--- src/rtl/fetch_stage.sv ---
// fetch_stage: PC, one-at-a-time word fetch from imem, 1-entry skid and IF/ID register feeding decode.
// Latency: an imem response in cycle N is on o_inst in cycle N+1; the next request is visible no earlier than N+1.
// Backpressure: i_stall freezes IF/ID; one returning word parks in the skid and no request issues while it is full.
module fetch_stage #(
  parameter logic [15:0] RESET_PC = 16'h0000,
  parameter logic [15:0] NOP_INST = 16'h0000
) (
  input  logic        i_clk,
  input  logic        i_rst_n,
  input  logic        i_stall,
  input  logic        i_br_taken,
  input  logic [15:0] i_br_target,
  input  logic        i_halt,
  output logic        o_imem_req,
  output logic [15:0] o_imem_addr,
  input  logic        i_imem_valid,
  input  logic [15:0] i_imem_rdata,
  output logic [15:0] o_inst,
  output logic [15:0] o_inst_pc,
  output logic        o_inst_valid,
  output logic        o_halted
);

  typedef enum logic {ST_RUN = 1'b0, ST_HALTED = 1'b1} state_t;

  state_t      r_state;
  logic [15:0] r_pc;
  logic        r_req;
  logic [15:0] r_addr;
  logic [15:0] r_inst;
  logic [15:0] r_inst_pc;
  logic        r_inst_vld;
  logic        r_skid_vld;
  logic [15:0] r_skid_dat;
  logic [15:0] r_skid_pc;
  logic        r_out;
  logic        r_disc;
  logic        r_halted;

  logic        w_resp;
  logic        w_word;
  logic        w_busy;
  logic        w_issue;
  logic [15:0] w_pc_inc;
  logic [15:0] w_issue_addr;

  // A response only counts while a request is outstanding; stray strobes are ignored.
  assign w_resp       = i_imem_valid && r_out;
  assign w_word       = w_resp && !r_disc;
  assign w_busy       = r_out && !w_resp;
  assign w_pc_inc     = r_pc + 16'd1;
  // Issue in the same cycle the previous word returns, using the already-advanced PC.
  assign w_issue      = (r_state == ST_RUN) && !i_br_taken && !i_halt && !i_stall &&
                        !r_skid_vld && !w_busy;
  assign w_issue_addr = w_word ? w_pc_inc : r_pc;

  // Fetch FSM with PC, request, skid and IF/ID registers; redirect beats halt, halt beats stall.
  always_ff @(posedge i_clk or negedge i_rst_n) begin
    if (!i_rst_n) begin
      r_state    <= ST_RUN;
      r_pc       <= RESET_PC;
      r_req      <= 1'b0;
      r_addr     <= 16'h0000;
      r_inst     <= NOP_INST;
      r_inst_pc  <= 16'h0000;
      r_inst_vld <= 1'b0;
      r_skid_vld <= 1'b0;
      r_skid_dat <= 16'h0000;
      r_skid_pc  <= 16'h0000;
      r_out      <= 1'b0;
      r_disc     <= 1'b0;
      r_halted   <= 1'b0;
    end else begin
      r_req <= 1'b0;
      r_out <= w_busy;
      if (r_state == ST_HALTED) begin
        // Parked: late responses only retire the outstanding flag.
        r_halted <= 1'b1;
      end else if (i_br_taken) begin
        r_pc       <= i_br_target;
        r_inst     <= NOP_INST;
        r_inst_vld <= 1'b0;
        r_skid_vld <= 1'b0;
        r_disc     <= w_busy;
      end else if (i_halt) begin
        r_state    <= ST_HALTED;
        r_halted   <= 1'b1;
        r_inst     <= NOP_INST;
        r_inst_vld <= 1'b0;
        r_skid_vld <= 1'b0;
        r_disc     <= w_busy;
      end else begin
        if (w_resp) r_disc <= 1'b0;
        if (w_word) r_pc <= w_pc_inc;
        if (i_stall) begin
          if (w_word && !r_inst_vld) begin
            r_inst     <= i_imem_rdata;
            r_inst_pc  <= r_pc;
            r_inst_vld <= 1'b1;
          end else if (w_word) begin
            r_skid_vld <= 1'b1;
            r_skid_dat <= i_imem_rdata;
            r_skid_pc  <= r_pc;
          end
        end else if (r_skid_vld) begin
          r_inst     <= r_skid_dat;
          r_inst_pc  <= r_skid_pc;
          r_inst_vld <= 1'b1;
          r_skid_vld <= 1'b0;
        end else if (w_word) begin
          r_inst     <= i_imem_rdata;
          r_inst_pc  <= r_pc;
          r_inst_vld <= 1'b1;
        end else begin
          r_inst     <= NOP_INST;
          r_inst_vld <= 1'b0;
        end
        if (w_issue) begin
          r_req  <= 1'b1;
          r_addr <= w_issue_addr;
          r_out  <= 1'b1;
        end
      end
    end
  end

  assign o_imem_req   = r_req;
  assign o_imem_addr  = r_addr;
  assign o_inst       = r_inst;
  assign o_inst_pc    = r_inst_pc;
  assign o_inst_valid = r_inst_vld;
  assign o_halted     = r_halted;

endmodule

--- config.mk ---
export PLATFORM = asap7
export DESIGN_NAME = fetch_stage
export DESIGN_NICKNAME = d
export VERILOG_FILES = /design/src/rtl/fetch_stage.sv
export SDC_FILE = /design/constraint.sdc
export NUM_CORES = 1
export LEC_CHECK = 0
export ABC_AREA = 1
export BUFFER_PORTS_ARGS = -buffer_cell BUFx2_ASAP7_75t_R
export CORE_UTILIZATION = 45
export CORNER = TC
export CTS_CLUSTER_DIAMETER = 25
export CTS_CLUSTER_SIZE = 24
export DETAILED_ROUTE_END_ITERATION = 6
export GPL_ROUTABILITY_DRIVEN = 0
export HOLD_SLACK_MARGIN = 15.0
export PLACE_DENSITY = 0.72
export SLEW_MARGIN = 5
export SYNTH_ARGS = -nofsm -noshare
export SYNTH_HDL_FRONTEND = slang
export SYNTH_SLANG_ARGS = --single-unit
--- constraint.sdc ---
# times in ps, capacitances in fF
create_clock -name i_clk -period 620 [get_ports i_clk]
set_input_delay 31 -clock i_clk [delete_from_list [all_inputs] [get_ports i_clk]]
set_output_delay 31 -clock i_clk [all_outputs]
set_load 3 [all_outputs]
# Word level (Yosys, flattened, before mapping)
# Index checks and enable logic that the tools add are counted.
[op_classes]
bitwise = 4
muxes = 41
addsub = 1
eq_ne = 6
reduce_logical = 28
[ops]
columns = ["cell", "n"]
rows = [
  ["$mux W16", 13],
  ["$mux W1", 28],
  ["$add A16 B1 Y16 const B", 1],
  ["$logic_and A1 B1 Y1", 9],
  ["$logic_not A1 Y1", 8],
  ["$ne A4 B1 Y1 const B", 2],
  ["$reduce_and A2 Y1", 4],
  ["$reduce_and A6 Y1", 1],
  ["$reduce_bool A3 Y1", 2],
  ["$reduce_and A5 Y1", 1],
  ["$ne A2 B1 Y1 const B", 2],
  ["$ne A4 B4 Y1 const B", 1],
  ["$not A1 Y1", 4],
  ["$reduce_and A4 Y1", 1],
  ["$reduce_and A3 Y1", 1],
  ["$ne A2 B2 Y1 const B", 1],
  ["$reduce_bool A2 Y1", 1],
]
[word_totals]
in_bits = 38
ff_bits = 103

# Depth between registers and ports, before layout
# Gate-level depths: netlist (run 1).
[depth]
ltp_word = 10
ltp_mapped = 10
ltp_nobuf = 9

# Worst setup path after synthesis (run 1)
# Ideal clock, no wire load.
[synth_timing]
path_kind = "reg-to-reg"
from = "reg r_pc[0]"
to = "reg r_addr[8] (netlist: o_imem_addr[8])"
period_less_slack_ps = 280.9
stages_incl_launch_ff = 8
arrival_ps = 262.2
required_time_ps = 601.3
n_path_buf = 0
path_slack_ps = 339.1
path_cell_list = "DFFASRHQNx1 -> INVx1 -> AND2x2 -> NAND3x1 -> INVx1 -> NAND2x1 -> AO21x1 -> AND2x2"
[synth_via]
elab_chain_cells = 2
[synth_lines]
columns = ["item", "line_no", "rtl"]
rows = [
  ["start, declared", "27", "logic [15:0] r_pc;"],
  ["start signal, assigned", "80", "r_pc <= i_br_target;"],
  ["start signal, assigned", "94", "if (w_word) r_pc <= w_pc_inc;"],
  ["$add A16 B1 Y16", "51", "assign w_pc_inc = r_pc + 16'd1;"],
  ["$mux W16", "n/a", ""],
  ["end signal, assigned", "120", "r_addr <= w_issue_addr;"],
  ["end, declared", "29", "logic [15:0] r_addr;"],
]
# Every way passes these cells.
# A chain may end at the register's enable or synchronous reset.

# Worst setup path in the final report (run 1)
[layout_timing]
from = "reg r_out"
to = "reg r_skid_dat[5]"
[layout_via]
elab_chain_cells = 5
[layout_lines]
columns = ["item", "line_no", "rtl"]
rows = [
  ["start, declared", "36", "logic r_out;"],
  ["start signal, assigned", "75", "r_out <= w_busy;"],
  ["$logic_and A1 B1 Y1 *", "48", "assign w_resp = i_imem_valid && r_out;"],
  ["$logic_and A1 B1 Y1 *", "49", "assign w_word = w_resp && !r_disc;"],
  ["$logic_and A1 B1 Y1", "96", "if (w_word && !r_inst_vld) begin"],
  ["$not A1 Y1 (no source line)", "n/a", ""],
  ["$reduce_and A6 Y1 (no source line) *", "n/a", ""],
  ["end signal, assigned", "102", "r_skid_dat <= i_imem_rdata;"],
  ["end, declared", "34", "logic [15:0] r_skid_dat;"],
]
# Every way passes the cells marked *; elsewhere a longest branch is shown, timed or not.

==> results of run 1 <==
-- kinds of logic (layout without fill, tap and decap cells) --
| family | count (synthesis) | count (layout) | share of synthesized area [%] |
|---|---|---|---|
| AOI/OAI and AO/OA | 177 | 177 | 22.9 |
| and+or+nand+nor | 177 | 177 | 20.1 |
| buffers and inverters | 110 | 286 | 7.85 |
| other | 1 | 103 | 0.0539 |
| xor gates and xnor gates | 5 | 5 | 0.987 |
| DFF | 103 | 103 | 48.1 |
-- power by group --
group	total, mW	leakage [nW]	internal (mW)	switching (mW)
Clock	0.111	2.12	0.0383	0.0722
Sequential	0.204	18.1	0.183	0.0210
Combinational	0.157	53.6	0.0693	0.0879
Total	0.472	73.8	0.291	0.181
-- how the worst min path moves through the flow --
stage | to | slack (ps)
after floorplan | o_halted$_DFFE_PN0P_ | 10
after global placement | o_imem_addr[11]$_DFFE_PN0P_ | 57
final | o_imem_addr[0]$_DFFE_PN0P_ | 8
after global routing | r_skid_dat[12]$_DFFE_PN0P_ | 15
after detailed placement | o_halted$_DFFE_PN0P_ | 57
after CTS | r_skid_dat[4]$_DFFE_PN0P_ | 15
-- metal layers --
metal	share of wire [%]	track usage, %	vias up
M4	8.0	2.20	61
M2	39	19.4	3330
M1	-	-	2270
M7	0	0	-
M6	0	0	0
M3	50	17.1	295
M5	3.0	2.25	0
-- synthesized netlist by cell type --
cell type    instances  area [µm²]
INVx1               75        3.28
OR3x1                1      0.0875
AO21x2               4       0.408
AO21x1              69        6.04
BUFx6f               3       0.437
OAI21x1             26        3.03
AND4x1               1       0.102
OA22x2               1       0.146
XNOR2x2              2       0.321
INVx4                1      0.0875
INVx2                3       0.175
OAI22x1             17        2.48
BUFx4f               2       0.233
XOR2x2               3       0.481
AND3x1               9       0.787
NAND3x1              5       0.802
DFFASRHQNx1        103        39.0
BUFx3                5       0.437
OA211x2              1       0.117
NOR3x1               2       0.321
NAND2x2              3       0.437
NAND2x1             64        5.60
OA21x2              37        3.78
BUFx2               20        1.46
BUFx12f              1       0.262
NOR2x1              73        6.39
AOI22x1              1       0.146
AOI21x1             21        2.45
AND2x2              16        1.40
AND2x4               2       0.292
NOR2x2               1       0.146
TIEHIx1              1      0.0437
-- layout make-up --
type                            count  area, µm²  area share, %
Clock buffer                       10       1.09           1.08
Inverter                           79       3.54           3.48
Multi-Input combinational cell    359       35.8           35.2
Sequential cell                   103       39.0           38.4
Clock inverter                      6      0.846          0.832
Tie cell                          103       4.51           4.43
Timing Repair Buffer              191       14.1           13.8
Tap cell                           98       2.86           2.81
-- registers in the layout (all words and copies together), names as in the netlist --
register / count
r_state: 1
r_skid_vld: 1
o_imem_addr: 16
r_pc: 16
o_halted: 1
r_skid_pc: 16
o_inst_valid: 1
r_disc: 1
o_inst: 16
r_out: 1
r_skid_dat: 16
o_imem_req: 1
o_inst_pc: 16
-- cell usage in the layout (no fill, tap or decap) --
cell type / count
NOR2x1: 73
AND4x1: 1
OR3x1: 1
BUFx4: 9
AND2x2: 16
AND3x1: 9
INVx2: 3
TIEHIx1: 103
OAI22x1: 17
XNOR2x2: 2
INVx6: 1
OA22x2: 1
INVx1: 75
INVx5: 4
AO21x1: 69
AOI22x1: 1
OA21x2: 37
NAND3x1: 5
OA211x2: 1
BUFx3: 4
AND2x4: 2
XOR2x2: 3
OAI21x1: 26
INVx4: 1
DFFASRHQNx1: 103
BUFx8: 1
NOR2x2: 1
CKINVDCx5p33: 1
BUFx6f: 1
AO21x2: 4
NAND2x2: 3
NOR3x1: 2
BUFx2: 186
AOI21x1: 21
NAND2x1: 64
-- through the flow --
stage | hold slack, ps | worst slack [ps]
floorplan | 9.84 | 339
CTS | 15.2 | 214
finish | 7.60 | 203
global route | 15.1 | 196
global placement | 56.6 | 206
detailed placement | 56.6 | 200
==> impl_metrics.csv, run 1 <==
group,metric,value,unit
layout,stdcell_count,949,
worst_hold_path,holdCritPathClass,"primary input to async pin",
critical_path,cpMaxStageDelayCell,"NAND2x1",
critical_path,r2r_start,"r_out$_DFF_PN0_",
critical_path,critical_path.max_stage_delay,74,ps
pwr,power,0.472,mW
route,post_drt_wl_per_cell,1.72,µm
clock_tree,cts.hold.buffers_added,89,
route,wl_m3,814,µm
sta,drv_slew,0,
clock_tree,ctsResizeCount,0,
sta,finalHoldViolCount,0,
layout,drive_gt1_share,33.0,%
sta,slew_headroom,15.1,%
yosys,postSynthAreaPerCell,0.142,µm²
critical_path,crit_buf_inv,3,
yosys,synth-seq-cells,103,
place,placed_cells,834,
clock_tree,cts_setup_buffers,0,
route,wl_m4,130,µm
sta,worst_pin_slew,272,ps
critical_path,cp-start-kind,"flip-flop",
route,routed-via-count,5956,
clock_tree,cts.clk_slew.worst_paths,32,ps
critical_path,cp_cell_sequence,"INVx1 -> AND3x1 -> AND3x1 -> NAND2x1 -> BUFx6f -> NAND2x1 -> OA21x2 -> BUFx2",
floorplan,start_util,45.8,%
sta,setup_viol,0,
clock_tree,cts_tree,"built",
critical_path,crit_start,"r_out$_DFF_PN0_",
sta,rsz0062_at_grt,"no",
layout,syn_to_final_growth,25.2,%
critical_path,cp_num_cells,8,
floorplan,fp-row-count,49,
sta,final.setup_skew,5.89,ps
floorplan,dieArea,238,µm²
layout,utilization,57.4,%
pwr,p_leak,73.8,nW
yosys,ys_seq_area_share,48.1,%
yosys,netlist-cell-type-count,32,
critical_path,crit_end,"r_skid_dat[5]$_DFFE_PN0P_",
place,post_dp_cell_area,92.5,µm²
global_routing,grt_pass1_wl,2670,µm
critical_path,critPathKind,"flip-flop to flip-flop",
clock_tree,htreeDepth,3,
route,viasPerCell,6.28,
outcome,status,"completed",
route,drt-m2-wl,636,µm
pwr,peakVddDrop,1.53,mV
route,wl,1630,µm
sta,tns,0,ps
clock_tree,numCtsBuffers,9,
floorplan,die_w,15.4,µm
run,drv_cap,0,
clock_tree,clock_latency,69,ps
sta,min_period_over_period,67.3,%
global_routing,grt_usage,8.38,%
yosys,syn_inst,573,
sta,period_needed,417,ps
pwr,powerDensity,4640,nW/µm²
place,portBuffers,88,
yosys,yosys_warnings,1,
route,drc,0,
route,drt-initial-drc-count,169,
floorplan,ios,89,
place,place_hpwl,1140,µm
route,first_pass_iters,4,
clock_tree,clk_root_buffer_cell,"BUFx4",
layout,num_antenna_cells,0,
clock_tree,cts_sinks,103,
floorplan,fp.dieH,15.4,µm
yosys,synth_area,81.2,µm²
clock_tree,cts_buffer_depth,2,
layout,fin_area,102,µm²
layout,final_net_count,884,
critical_path,required,674,ps
critical_path,reg2reg_to,"r_skid_dat[5]$_DFFE_PN0P_",
layout,n_fill_cell,930,
route,ant_nets,0,
critical_path,cp_data_arrival_time,471,ps
global_routing,grt_overflow_total,0,
global_routing,grt_pass1_vias,5655,
critical_path,endpoint_kind,"flip-flop",
floorplan,core,177,µm²
critical_path,reg2regPathDepth,8,
critical_path,cp_max_fo,40,
sta,fmax,2.40,GHz
critical_path,cp_top_family,"simple AND/OR/NAND/NOR gates",
critical_path,reg2reg_slack,203,ps
global_routing,grt_start_max_net_pins,76,
Power figures use the tool's default switching activity.
==> inputs of run 2 (changes only) <==
--- a/config.mk
+++ b/config.mk
@@ -14,7 +14,7 @@
 export DETAILED_ROUTE_END_ITERATION = 6
 export GPL_ROUTABILITY_DRIVEN = 0
 export HOLD_SLACK_MARGIN = 15.0
-export PLACE_DENSITY = 0.72
+export PLACE_DENSITY = 0.74
 export SLEW_MARGIN = 5
 export SYNTH_ARGS = -nofsm -noshare
 export SYNTH_HDL_FRONTEND = slang
==> constraint.sdc (replaced) <==
# times in ps, capacitances in fF
create_clock -name i_clk -period 340 [get_ports i_clk]
set_input_delay 17 -clock i_clk [delete_from_list [all_inputs] [get_ports i_clk]]
set_output_delay 17 -clock i_clk [all_outputs]
set_load 3 [all_outputs]
==> run 2 against run 1 <==
Compared with the run above:
- clock skew decreased by 0.64 ps
- maximum frequency increased by 26%
- final area increased by 4.0%
- largest cell class unchanged
- largest power group unchanged
==> impl_metrics.csv, run 2 (same netlist as run 1, synthesis figures left out) <==
group,metric,value,unit
route,post_drt_wl_per_cell,1.66,µm
layout,n_fill_cell,927,
route,wl,1660,µm
sta,slew_headroom,37.4,%
pwr,power.switching,0.336,mW
layout,final_cell_mix,"222 x BUFx2, 103 x DFFASRHQNx1, 103 x TIEHIx1, 75 x INVx1, 73 x NOR2x1",
sta,min_period_over_period,97.2,%
sta,final.setup_skew,5.25,ps
run,drv_cap,0,
sta,fmax,3.03,GHz
floorplan,fp-row-count,49,
critical_path,required,393,ps
sta,drv_slew,0,
pwr,pwr-share-clk,23.5,%
clock_tree,cts_buffer_depth,2,
clock_tree,cts.clk_slew.worst_paths,33,ps
sta,worst_pin_slew,200,ps
layout,num_antenna_cells,0,
worst_hold_path,holdCritPathClass,"primary input to flip-flop",
layout,ff_latch_area,39.0,µm²
clock_tree,cts_tree,"built",
pwr,power,0.879,mW
clock_tree,cts_sinks,103,
clock_tree,clk_root_buffer_cell,"BUFx4",
layout,final_common_cell,"BUFx2",
pwr,p_leak,80.0,nW
route,drt-m2-wl,631,µm
route,drc,0,
route,wl_m3,795,µm
pwr,powerDensity,8310,nW/µm²
route,ant_nets,0,
outcome,status,"completed",
global_routing,grt_pass1_wl,2720,µm
sta,setup_viol,0,
pwr,swShare,38.2,%
pwr,peakVddDrop,2.75,mV
pwr,p_comb_share,35.1,%
sta,finalHoldViolCount,0,
floorplan,die_w,15.4,µm
global_routing,grt_start_max_net_pins,61,
place,place_hpwl,1150,µm
critical_path,endpoint_kind,"flip-flop",
sta,period_needed,331,ps
floorplan,start_util,45.8,%
critical_path,cp_max_fo,60,
sta,rsz0062_at_grt,"no",
global_routing,grt_usage,8.63,%
clock_tree,numCtsBuffers,9,
critical_path,cp-start-kind,"flip-flop",
route,drt-initial-drc-count,124,
floorplan,core,177,µm²
place,portBuffers,88,
pwr,seqPwrFrac,41.4,%
floorplan,dieArea,238,µm²
global_routing,grt_overflow_total,0,
layout,syn_to_final_growth,30.3,%
critical_path,cp_data_arrival_time,383,ps
clock_tree,clock_latency,69,ps
route,routed-via-count,6102,
route,wl_m4,157,µm
pwr,p_int,0.544,mW
route,viasPerCell,6.11,
clock_tree,htreeDepth,3,
layout,final_net_count,934,
global_routing,grt_pass1_vias,5773,
floorplan,ios,89,
floorplan,fp.dieH,15.4,µm
layout,multi_input_area,35.8,µm²
sta,tns,0,ps
critical_path,critPathKind,"flip-flop to flip-flop",
route,first_pass_iters,4,
layout,drive_gt1_share,36.8,%
-- run 2: final timing paths --
check,cells after the start,to,slack [ps],start
max,8,r_skid_dat[15]$_DFFE_PN0P_,9,r_out$_DFF_PN0_
max in group asynchronous,6,r_skid_pc[5]$_DFFE_PN0P_,230,i_rst_n
min reg2reg,1,o_halted$_DFFE_PN0P_,55,o_halted$_DFFE_PN0P_
min in group asynchronous,6,o_inst[2]$_DFFE_PN0P_,30,i_rst_n
min,4,r_state$_DFF_PN0_,20,i_halt
max reg2reg,8,r_skid_dat[15]$_DFFE_PN0P_,9,r_out$_DFF_PN0_
-- run 2: routing by layer --
| layer | part of all wire [%] | up-vias | GRT usage (%) |
|---|---|---|---|
| M1 | - | 2370 | - |
| M2 | 38 | 3299 | 20.0 |
| M3 | 48 | 363 | 16.6 |
| M4 | 9.5 | 68 | 2.80 |
| M5 | 4.0 | 2 | 3.03 |
| M6 | 0.18 | 0 | 0 |
| M7 | 0 | - | 0 |
-- run 2: critical path: stages (launching register included) --
cell and delay (ps):
DFFASRHQNx1 69, INVx1 23, AND3x1 43, AND3x2 45
NAND2x1 12, BUFx8 45, NAND2x1 23, OA21x2 25
BUFx2 18
-- run 2: power groups by stage --
stage | registers (mW) | clock network, mW | logic (mW)
CTS | 0.364 | 0.208 | 0.307
global placement | 0.373 | 0 | 0.275
global route | 0.367 | 0.220 | 0.325
detailed placement | 0.374 | 0 | 0.278
finish | 0.364 | 0.207 | 0.308
floorplan | 0.367 | 0 | 0.219
-- run 2: timing repair --
item	in CTS	in global routing
setup buffers	0	0
hold buffers	131	4
gates resized for setup	0	2
hold endpoints to repair	100	4
setup endpoints to repair	0	16
-- run 2: stage by stage --
| step | cell area (µm²) | std cells | util, % | hold WS (ps) | setup WS (ps) |
|---|---|---|---|---|---|
| finish | 106 | 999 | 59.7 | 20.2 | 9.44 |
| CTS | 105 | 995 | 59.5 | 15.2 | 9.10 |
| detailed placement | 93.9 | 848 | 53.0 | 43.0 | 32.2 |
| global route | 106 | 999 | 59.7 | 17.0 | 0.139 |
| global placement | 93.9 | 848 | 53.0 | 42.7 | 36.9 |
| floorplan | 85.7 | 675 | - | -4.16 | 59.1 |
-- run 2: area by class of cell --
class	instances	area share, %
sequential	103	36.9
inverter	79	3.35
tap	98	2.70
tie	103	4.26
multi-input combinational	359	33.8
clock inverter	6	0.799
clock buffer	10	1.06
timing repair buffer	241	17.1
==> inputs of run 3 (changes only) <==
--- a/config.mk
+++ b/config.mk
@@ -9,13 +9,14 @@
 export BUFFER_PORTS_ARGS = -buffer_cell BUFx2_ASAP7_75t_R
 export CORE_UTILIZATION = 45
 export CORNER = TC
-export CTS_CLUSTER_DIAMETER = 25
+export CTS_CLUSTER_DIAMETER = 8
 export CTS_CLUSTER_SIZE = 24
 export DETAILED_ROUTE_END_ITERATION = 6
 export GPL_ROUTABILITY_DRIVEN = 0
 export HOLD_SLACK_MARGIN = 15.0
 export PLACE_DENSITY = 0.74
-export SLEW_MARGIN = 5
+export SETUP_SLACK_MARGIN = 50.0
+export SLEW_MARGIN = 20
 export SYNTH_ARGS = -nofsm -noshare
 export SYNTH_HDL_FRONTEND = slang
 export SYNTH_SLANG_ARGS = --single-unit
==> run 3 against run 2 <==
Compared with the run above:
- critical path depth increased by 1
- total power fell by 0.71%
- via count rose by 0.69%
- routed wire length increased by 0.85%
- register-to-register slack improved by 40 ps
- non-clock buffer count down 11
- worst setup slack better by 40 ps
- die area unchanged
- combinational power shrank 2%
- clock-buffer cell count unchanged
- worst hold slack hardly changed
- core utilization shrank 0.30 points
==> impl_metrics.csv, run 3 (same netlist as run 1, synthesis figures left out) <==
group,metric,value,unit
outcome,status,"completed",
pwr,powerDensity,8290,nW/µm²
critical_path,endpoint_kind,"flip-flop",
route,wl_m3,795,µm
critical_path,critical_path.max_stage_delay,65,ps
critical_path,reg2regPathDepth,9,
critical_path,required,391,ps
global_routing,grt_usage,8.63,%
layout,num_antenna_cells,0,
floorplan,dieArea,238,µm²
sta,finalHoldViolCount,0,
global_routing,grt_overflow_total,0,
sta,tns,0,ps
pwr,peakVddDrop,2.73,mV
critical_path,reg2reg_slack,49,ps
clock_tree,htreeDepth,3,
critical_path,critPathKind,"flip-flop to flip-flop",
pwr,swShare,38.2,%
route,drc,0,
floorplan,fp-row-count,49,
sta,slew_headroom,35.4,%
critical_path,crit_start,"r_out$_DFF_PN0_",
global_routing,grt_pass1_vias,5715,
critical_path,crit_buf_inv,3,
sta,min_period_over_period,85.6,%
route,routed-via-count,6144,
pwr,p_leak,78.8,nW
floorplan,start_util,45.8,%
place,portBuffers,88,
clock_tree,clk_root_buffer_cell,"BUFx4",
layout,utilization,59.4,%
clock_tree,numCtsBuffers,9,
clock_tree,cts_tree,"built",
critical_path,cp_data_arrival_time,342,ps
place,place_hpwl,1150,µm
pwr,pwr-share-clk,23.6,%
route,ant_nets,0,
floorplan,fp.dieH,15.4,µm
clock_tree,cts_buffer_depth,2,
route,wl,1670,µm
sta,setup_viol,0,
layout,final_common_cell,"BUFx2",
clock_tree,cts.clk_slew.worst_paths,32,ps
route,drt-initial-drc-count,132,
critical_path,r2r_start,"r_out$_DFF_PN0_",
run,drv_cap,0,
sta,period_needed,291,ps
global_routing,grt_pass1_wl,2710,µm
pwr,seqPwrFrac,41.7,%
critical_path,cp-start-kind,"flip-flop",
sta,worst_pin_slew,207,ps
critical_path,reg2reg_to,"o_inst_pc[15]$_DFFE_PN0P_",
pwr,power.switching,0.333,mW
critical_path,cp_max_fo,28,
worst_hold_path,whs_path_depth,5,
floorplan,ios,89,
critical_path,cp_top_family,"simple AND/OR/NAND/NOR gates",
route,wl_m4,171,µm
sta,final.setup_skew,4.95,ps
pwr,p_comb_share,34.7,%
layout,final_net_count,923,
sta,rsz0062_at_grt,"yes",
global_routing,grt_start_max_net_pins,45,
route,first_pass_iters,4,
critical_path,cpMaxStageDelayCell,"DFFASRHQNx1",
layout,drive_gt1_share,36.5,%
place,post-place-ws,32.2,ps
critical_path,cp_common_cell,"NAND2x2",
floorplan,core,177,µm²
layout,final_cell_mix,"209 x BUFx2, 103 x DFFASRHQNx1, 103 x TIEHIx1, 73 x INVx1, 73 x NOR2x1",
route,drt-m2-wl,636,µm
sta,fmax,3.44,GHz
sta,timing.final.ws_setup,49.0,ps
worst_hold_path,hold_end,"r_skid_dat[7]$_DFFE_PN0P_",
worst_hold_path,holdCritPathClass,"primary input to flip-flop",
floorplan,die_w,15.4,µm
worst_hold_path,hp-start,"i_imem_rdata[7]",
route,routed.top_layer,"M5",
clock_tree,clock_latency,68,ps
route,post_drt_wl_per_cell,1.69,µm
critical_path,cp_cell_sequence,"BUFx3 -> NOR2x1 -> NAND2x2 -> OAI21x1 -> NAND2x2 -> INVx4 -> NAND2x2 -> BUFx6f -> AO21x2",
route,viasPerCell,6.22,
pwr,p_int,0.540,mW
layout,syn_to_final_growth,29.6,%
sta,drv_slew,0,
clock_tree,cts_sinks,103,
==> run 3: cell types whose count changed in the layout (fill, tap and decap cells not counted), sizes merged <==
cell,change
BUF,-11
==> run 3: worst max-delay path by stage <==
stage                                            end  slack [ps]  depth (start not counted)
after CTS                  r_skid_pc[10]$_DFFE_PN0P_          53                          7
after global placement     r_skid_dat[9]$_DFFE_PN0P_          37                          7
after detailed placement   r_skid_dat[8]$_DFFE_PN0P_          32                          7
after global routing       o_inst_pc[13]$_DFFE_PN0P_          40                         10
after floorplan           o_imem_addr[8]$_DFFE_PN0P_          59                          7
final                      o_inst_pc[15]$_DFFE_PN0P_          49                          9
==> run 3: metal layers <==
layer | global-route usage [%] | up-vias
M1 | - | 2348
M2 | 20.4 | 3344
M3 | 16.5 | 380
M4 | 2.54 | 72
M5 | 2.95 | 0
M6 | 0 | 0
M7 | 0 | -
==> run 3: cell type report <==
class                           count  area (µm²)
Tap cell                           98        2.86
Clock buffer                       10        1.12
Sequential cell                   103        39.0
Clock inverter                      6       0.846
Multi-Input combinational cell    359        35.9
Inverter                           79        3.59
Timing Repair Buffer              230        17.4
Tie cell                          103        4.51
Fill cell                         936        71.9
==> run 3: worst register-to-register path, stage by stage, from the launching register on <==
cell and delay [ps]:
DFFASRHQNx1 65, BUFx3 22, NOR2x1 18, NAND2x2 30, OAI21x1 21, NAND2x2 22
INVx4 12, NAND2x2 15, BUFx6f 33, AO21x2 37
==> run 3: power groups by stage <==
stage / clock network, mW / registers (mW) / logic, mW
finish: 0.206 / 0.364 / 0.303
floorplan: 0 / 0.367 / 0.219
global route: 0.219 / 0.367 / 0.319
CTS: 0.208 / 0.364 / 0.301
detailed placement: 0 / 0.374 / 0.278
global placement: 0 / 0.373 / 0.275
==> run 3: timing repair <==
| action | 4_1_cts | 5_1_grt |
|---|---|---|
| resized for setup | 6 | 4 |
| setup buffers | 0 | 1 |
| setup endpoints to repair | 32 | 49 |
| cloned | 1 | 0 |
| hold buffers | 114 | 8 |
| hold endpoints to repair | 100 | 8 |
==> run 3: per-stage QoR <==
| step | power, mW | instance area, µm² | hold slack, ps | cells |
|---|---|---|---|---|
| 5_1_grt | 0.905 | 105 | 15.2 | 988 |
| 6_report | 0.873 | 105 | 20.1 | 988 |
| 4_1_cts | 0.873 | 104 | 15.1 | 979 |
| 3_5_place_dp | 0.652 | 93.9 | 43.0 | 848 |
| 2_1_floorplan | 0.586 | 85.7 | -4.16 | 675 |
| 3_3_place_gp | 0.648 | 93.9 | 42.7 | 848 |
